**src/rtl/mul_cu_pkg.sv**
```systemverilog
// Shared types for the multiplier control unit: FSM states and the datapath strobe bundle.
package mul_cu_pkg;

  typedef enum logic [2:0] {
    IDLE  = 3'd0,
    CLEAR = 3'd1,
    LOAD  = 3'd2,
    ITER  = 3'd3,
    FINAL = 3'd4,
    RESP  = 3'd5
  } state_t;

  typedef struct packed {
    logic csa_clear;
    logic multiplicand_en;
    logic notMultiplicand_en;
    logic sumMux_sel;
    logic sum_en;
    logic carry_en;
    logic leftAddMux_sel;
    logic count_en;
    logic prod_en;
  } dp_ctrl_t;

  localparam dp_ctrl_t DP_CTRL_IDLE = '0;

endpackage

```
**src/rtl/mul_unit_cu.sv**
```systemverilog
// Multiplier control unit: request handshake, operand capture, datapath strobe
// sequencing with an ITER watchdog, and the downstream response handshake.
module mul_unit_cu
  import mul_cu_pkg::*;
#(
  parameter int PARALLELISM = 32,
  parameter int ITER_MAX    = 40
) (
  input  logic                   clk,
  input  logic                   rst_n,
  input  logic                   req_valid,
  output logic                   req_ready,
  input  logic                   req_usigned,
  input  logic [PARALLELISM-1:0] req_multiplier,
  input  logic [PARALLELISM-1:0] req_multiplicand,
  input  logic                   flush,
  output logic                   resp_valid,
  input  logic                   resp_ready,
  output logic                   resp_err,
  output logic                   dp_usigned,
  output logic [PARALLELISM-1:0] dp_multiplier,
  output logic [PARALLELISM-1:0] dp_multiplicand,
  output logic                   dp_csa_clear,
  output logic                   dp_multiplicand_en,
  output logic                   dp_notMultiplicand_en,
  output logic                   dp_sumMux_sel,
  output logic                   dp_sum_en,
  output logic                   dp_carry_en,
  output logic                   dp_leftAddMux_sel,
  output logic                   dp_count_en,
  output logic                   dp_prod_en,
  input  logic                   dp_tc
);

  localparam int WDW = $clog2(ITER_MAX + 1);

  state_t                 state_q, state_d;
  logic                   err_q, err_d;
  logic [WDW-1:0]         wd_q, wd_d;
  logic                   us_q;
  logic [PARALLELISM-1:0] a_q, b_q;
  dp_ctrl_t               ctrl;
  logic                   accept;

  // Flush blocks acceptance so an aborted cycle never captures a new request.
  assign req_ready = !flush && ((state_q == IDLE) || ((state_q == RESP) && resp_ready));
  assign accept    = req_valid && req_ready;

  always_comb begin
    state_d = state_q;
    err_d   = err_q;
    wd_d    = wd_q;
    ctrl    = DP_CTRL_IDLE;
    case (state_q)
      IDLE: if (accept) begin
        state_d = CLEAR;
        err_d   = 1'b0;
      end
      CLEAR: begin
        ctrl.csa_clear = 1'b1;
        state_d        = LOAD;
      end
      LOAD: begin
        ctrl.multiplicand_en    = 1'b1;
        ctrl.notMultiplicand_en = 1'b1;
        ctrl.sum_en             = 1'b1;
        wd_d                    = '0;
        state_d                 = ITER;
      end
      ITER: begin
        ctrl.sumMux_sel     = 1'b1;
        ctrl.sum_en         = 1'b1;
        ctrl.carry_en       = 1'b1;
        ctrl.leftAddMux_sel = 1'b1;
        ctrl.count_en       = 1'b1;
        wd_d                = wd_q + 1'b1;
        // Terminal count wins over a watchdog expiry landing in the same cycle.
        if (dp_tc) begin
          state_d = FINAL;
        end else if (wd_q == WDW'(ITER_MAX - 1)) begin
          state_d = FINAL;
          err_d   = 1'b1;
        end
      end
      FINAL: begin
        ctrl.leftAddMux_sel = 1'b1;
        ctrl.prod_en        = 1'b1;
        state_d             = RESP;
      end
      RESP: if (resp_ready) begin
        if (accept) begin
          state_d = CLEAR;
          err_d   = 1'b0;
        end else begin
          state_d = IDLE;
        end
      end
      default: state_d = IDLE;
    endcase
    if (flush) begin
      state_d        = IDLE;
      err_d          = 1'b0;
      ctrl           = DP_CTRL_IDLE;
      ctrl.csa_clear = 1'b1;
    end
  end

  always_ff @(posedge clk or negedge rst_n) begin
    if (!rst_n) begin
      state_q <= IDLE;
      err_q   <= 1'b0;
      wd_q    <= '0;
      us_q    <= 1'b0;
      a_q     <= '0;
      b_q     <= '0;
    end else begin
      state_q <= state_d;
      err_q   <= err_d;
      wd_q    <= wd_d;
      if (accept) begin
        us_q <= req_usigned;
        a_q  <= req_multiplier;
        b_q  <= req_multiplicand;
      end
    end
  end

  assign resp_valid            = (state_q == RESP);
  assign resp_err              = resp_valid && err_q;
  assign dp_usigned            = us_q;
  assign dp_multiplier         = a_q;
  assign dp_multiplicand       = b_q;
  assign dp_csa_clear          = ctrl.csa_clear;
  assign dp_multiplicand_en    = ctrl.multiplicand_en;
  assign dp_notMultiplicand_en = ctrl.notMultiplicand_en;
  assign dp_sumMux_sel         = ctrl.sumMux_sel;
  assign dp_sum_en             = ctrl.sum_en;
  assign dp_carry_en           = ctrl.carry_en;
  assign dp_leftAddMux_sel     = ctrl.leftAddMux_sel;
  assign dp_count_en           = ctrl.count_en;
  assign dp_prod_en            = ctrl.prod_en;

endmodule

```
**config.mk**
```make
export PLATFORM = asap7
export DESIGN_NAME = mul_unit_cu
export DESIGN_NICKNAME = d
export VERILOG_FILES = /design/src/rtl/mul_cu_pkg.sv /design/src/rtl/mul_unit_cu.sv
export SDC_FILE = /design/constraint.sdc
export NUM_CORES = 1
export LEC_CHECK = 0
export ABC_AREA = 1
export BUFFER_PORTS_ARGS = -buffer_cell BUFx2_ASAP7_75t_R
export CAP_MARGIN = 20
export CORE_AREA = 3 3 14.8 15
export CORNER = WC
export DETAILED_ROUTE_END_ITERATION = 12
export DIE_AREA = 0 0 17.8 18
export HOLD_SLACK_MARGIN = 2.0
export PLACE_DENSITY = 0.7
export SLEW_MARGIN = 10
export SYNTH_ARGS = -nofsm -noshare
export SYNTH_HDL_FRONTEND = slang
export SYNTH_SLANG_ARGS = --single-unit
```
**constraint.sdc**
```tcl
# times in ps, capacitances in fF
create_clock -name clk -period 480 [get_ports clk]
set_input_delay 96 -clock clk [delete_from_list [all_inputs] [get_ports clk]]
set_output_delay 96 -clock clk [all_outputs]
set_load 3 [all_outputs]
```
# Yosys cells after proc, flatten, opt, wreduce, memory -nomap -nowiden
# Cells that the tools add are included.
totals:
  ff_bits: 75
  output_inout_bits: 77
op_classes:
  n_mux: 21
  eq_ne: 11
  addsub: 1
  n_reduce_logical: 13
op_table:
  columns: ["op", "n"]
  rows:
  - ["3-bit one-hot mux with 6 select lines", 1]
  - ["3-bit two-way mux", 5]
  - ["6-bit one-hot mux with 2 select lines", 1]
  - ["1-bit two-way mux", 11]
  - ["9-bit two-way mux", 1]
  - ["3-bit != test, second input constant", 3]
  - ["6-bit by 1-bit adder with 6-bit output, second input constant", 1]
  - ["3-bit by 2-bit equality test with 1-bit output, second input constant", 2]
  - ["3-bit equality test, second input constant", 2]
  - ["6-bit equality test, second input constant", 1]
  - ["1-bit logical AND", 4]
  - ["4-bit != test, second input constant", 1]
  - ["4-bit AND reduction", 1]
  - ["4-bit nonzero test", 1]
  - ["2-bit OR reduction", 2]
  - ["3-bit by 1-bit equality test with 1-bit output, second input constant", 1]
  - ["3-bit zero test", 1]
  - ["3-bit by 2-bit != test with 1-bit output, second input constant", 1]
  - ["1-bit one-hot mux with 3 select lines", 1]
  - ["3-bit AND reduction", 1]
  - ["2-bit two-way mux", 1]
  - ["2-bit nonzero test", 1]
  - ["1-bit zero test", 1]
  - ["1-bit logical OR", 1]

# Longest topological paths before layout
logic_depth:
  depth_word: 9
  ltp_mapped: 11
  ltp_nobuf: 8

# Least setup slack after synthesis
# OpenSTA, ideal clock, no wires.
synth_path:
  path_type: "flip-flop to output port"
  from: "reg state_q[1]"
  to: "out dp_leftAddMux_sel"
  setup_slack_ps: 18.5
  arrival_ps: 365.5
  stages_incl_launch_ff: 6
  n_path_buf: 0
  cell_sequence: "DFFASRHQNx1 -> INVx1 -> NAND2x2 -> NOR3x1 -> NOR2x1 -> INVx1"
synth_between:
  elab_chain_cells: 4
  elab_cells_between_ends: 5
synth_lines:
  columns: ["item", "line_no", "text"]
  rows:
  - ["start: declaration", "mul_unit_cu.sv:37", "state_t state_q, state_d;"]
  - ["start signal: assignment", "mul_unit_cu.sv:117", "state_q <= state_d;"]
  - ["3-bit by 2-bit equality test with 1-bit output / 3-bit equality test (equally long branches)", "mul_unit_cu.sv:54", "case (state_q)"]
  - ["2-bit OR reduction (no source line) (*)", null, null]
  - ["1-bit two-way mux (*)", "mul_unit_cu.sv:54", null]
  - ["9-bit two-way mux (*)", "mul_unit_cu.sv:100", "if (flush) begin"]
  - ["end: declaration", "mul_unit_cu.sv:29", "output logic dp_leftAddMux_sel,"]
# Every way passes the cells marked *; elsewhere a longest branch is shown, timed or not.

# Worst setup path after layout
layout_path:
  from: "reg state_q[2]"
  to: "out dp_leftAddMux_sel"
# Same word-level chain as after synthesis.

==> reports/qor.yml <==
outcome:
  outcome: "finished with violations"
  failed_checks: "negative setup slack"
power:
  power_density_nw_per_um2: 10000
  max-vdd-ir-drop_v: 0.00345
  p_leak_nw: 746
layout:
  layout.nets: 697
  fillers: 754
  finalInstanceArea_um2: 73.5
  fin_util_pct: 53.8
  areaGrowthSynthToFinish_pct: 34.3
  seq_area_um2: 28.4
  drive_above_1_share_pct: 41.4
  diodes: 0
  multiInputGateArea_um2: 19.5
setup_path:
  crit_required_ps: 384
  startpoint_type: "flip-flop"
  cp_max_fo: 3
  cp.arrival_ps: 398
  criticalPathCategory: "flip-flop to output port"
  cp-end-kind: "output port"
routing:
  drtPass1Iterations: 4
  drtAntennaViolNets: 0
  vias_per_cell: 6.16
  wl_m3_um: 632
  drtIter0Drc: 88
  wl_mm: 1.60
  wl_m4_um: 231
  drc: 0
  wl_per_cell_um: 2.23
  wl_m2_um: 586
  vias: 4418
floorplan:
  core_um2: 137
  die_w_um: 17.8
  boundaryPins: 148
  initial_utilization_pct: 40.0
  die_area_um2: 320
  rows: 43
  dieHeight_um: 18
yosys:
  yosysUniqueCellTypes: 28
  syn_area_per_cell_um2: 0.139
  netlist_area_um2: 54.7
  syn-instance-count: 393
  seq_area_frac_synth_pct: 51.9
  ys_seq_elements: 75
  yosysWarnings: 1
grt:
  grt_max_degree: 50
  overflow: 0
  grt_pass1_vias: 4082
  grt_usage_pct: 5.91
  grt_pass1_wl_mm: 2.36
placed_design:
  placed_area_um2: 69.8
  hpwl_mm: 1.23
  finalWeightedCongestion: 0.538
  port_buffers: 147
clocking:
  cts_max_level: 3
  holdBufCountCts: 0
  cts_tree: "done"
  clk_pin_slew_ps: 37
  clockBufferDepth: 2
  clkLatencyLatePin_ps: 93
  cts_buffers: 9
  cts_root_buffer: "BUFx4"
  cts.sinks: 75
timing:
  fmax_mhz: 2030
  worst_pin_slew_ps: 196
  fin_crit_sh_pct: 103
  fin_tns_setup_ps: -77.7
  period_minus_slack_ps: 494
  fin_ws_ps: -13.7
  rsz0062_at_grt: "true"
  slew_viol_final: 0
  setup_viol: 9
  fin_skew_ps: 6.23
  slew_headroom_pct: 38.9
  hold_ws_ps: 19.3
  hold_viol: 0
job:
  max-cap-violations: 0
hold_path:
  min_path_type: "input port to asynchronous set/reset pin"
[per-layer routing]
metal / up-vias / global-route usage [%] / share of wire (%)
M6: 0 / 0 / 0
M7: - / 0 / 0
M2: 2391 / 12.4 / 37
M1: 1621 / - / -
M3: 293 / 9.63 / 40
M5: 6 / 3.63 / 9.3
M4: 107 / 3.81 / 14
[final cells by class]
cell class	count	share of cell area (%)
timing repair buffer	177	18.8
clock buffer	12	2.00
clock inverter	4	0.516
tie	75	4.46
sequential	75	38.7
tap	86	3.41
inverter	90	5.55
multi-input combinational	198	26.6
[what timing repair did]
action / in CTS / in global routing
endpoints found under the setup margin: 10 / 21
pin swaps: 5 / 4
cloned: 2 / 0
resized for setup: 17 / 6
setup buffers: 11 / 2
[per-stage QoR]
stage | cells | worst slack (ps) | total power [mW]
4_1_cts | 715 | -15.9 | 0.742
5_1_grt | 717 | -29.7 | 0.767
2_1_floorplan | 467 | 18.5 | 0.516
3_3_place_gp | 686 | 20.5 | 0.617
3_5_place_dp | 686 | 18.1 | 0.621
6_report | 717 | -13.7 | 0.738
[cells by family (layout without fill, tap and decap cells)]
group                  count (synthesis)  after routing  share of synthesized area (%)
DFF                                   75             75                           51.9
other                                  1             75                         0.0799
buffers and inverters                119            283                           12.4
AOI/OAI and AO/OA                     87             87                           16.4
and+or+nand+nor                      111            111                           19.2
[report_power, final]
| group | leakage, nW | internal [mW] | switching (mW) | total (mW) |
|---|---|---|---|---|
| Clock | 32.1 | 0.0479 | 0.0529 | 0.101 |
| Combinational | 547 | 0.171 | 0.218 | 0.389 |
| Sequential | 167 | 0.226 | 0.0221 | 0.248 |
[Yosys cell counts (all sizes together)]
cell,instances,area (µm²)
INV,90,4.02
DFFASRHQN,75,28.4
AO21,69,6.77
AND3,67,5.86
BUF,29,2.76
NOR2,21,1.90
NAND2,11,1.14
AOI21,6,0.700
NAND3,5,0.933
OAI21,5,0.583
AND2,3,0.262
OA21,3,0.306
OR3,3,0.262
AO32,1,0.117
AOI211,1,0.175
AOI221,1,0.204
NOR3,1,0.160
OA211,1,0.117
TIEHI,1,0.0437
[registers in the layout (all words and copies together), names as in the netlist]
name / cells
dp_multiplicand: 32
dp_multiplier: 32
dp_usigned: 1
err_q: 1
state_q: 3
wd_q: 6
[critical path, cell delays in order, from the launching register on]
cell	delay [ps]
DFFASRHQNx1	115
BUFx3	49
NOR2x2	19
AND3x1	46
NOR2x1	26
INVx1	17
BUFx3	31
[cells in the final DEF (no fill, tap or decap), types with 4 or more instances in the layout]
cell and instances:
AO21x1 19, TIEHIx1 75, DFFASRHQNx1 75, INVx1 85, INVx4 5, NAND3x1 4, BUFx4 11, BUFx6f 4
AND3x1 67, OAI21x1 5, NOR2x1 19, BUFx3 10, AOI21x1 6, BUFx2 157, NAND2x1 8, AO21x2 50
[worst paths after layout]
path | endpoint | slack [ps] | from | depth (start not counted)
max | dp_leftAddMux_sel | -14 | state_q[2]$_DFFE_PN0P_ | 6
min | dp_multiplicand[13]$_DFFE_PN0P_ | 19 | rst_n | 1
max reg2reg | dp_multiplier[12]$_DFFE_PN0P_ | 18 | state_q[1]$_DFFE_PN0P_ | 8
min reg2reg | wd_q[0]$_DFFE_PN0P_ | 98 | wd_q[0]$_DFFE_PN0P_ | 1
max in group asynchronous | dp_multiplicand[20]$_DFFE_PN0P_ | 303 | rst_n | 2
min in group clk | dp_multiplicand[31]$_DFFE_PN0P_ | 46 | req_multiplicand[31] | 3
(Power assumes the default switching activity.)
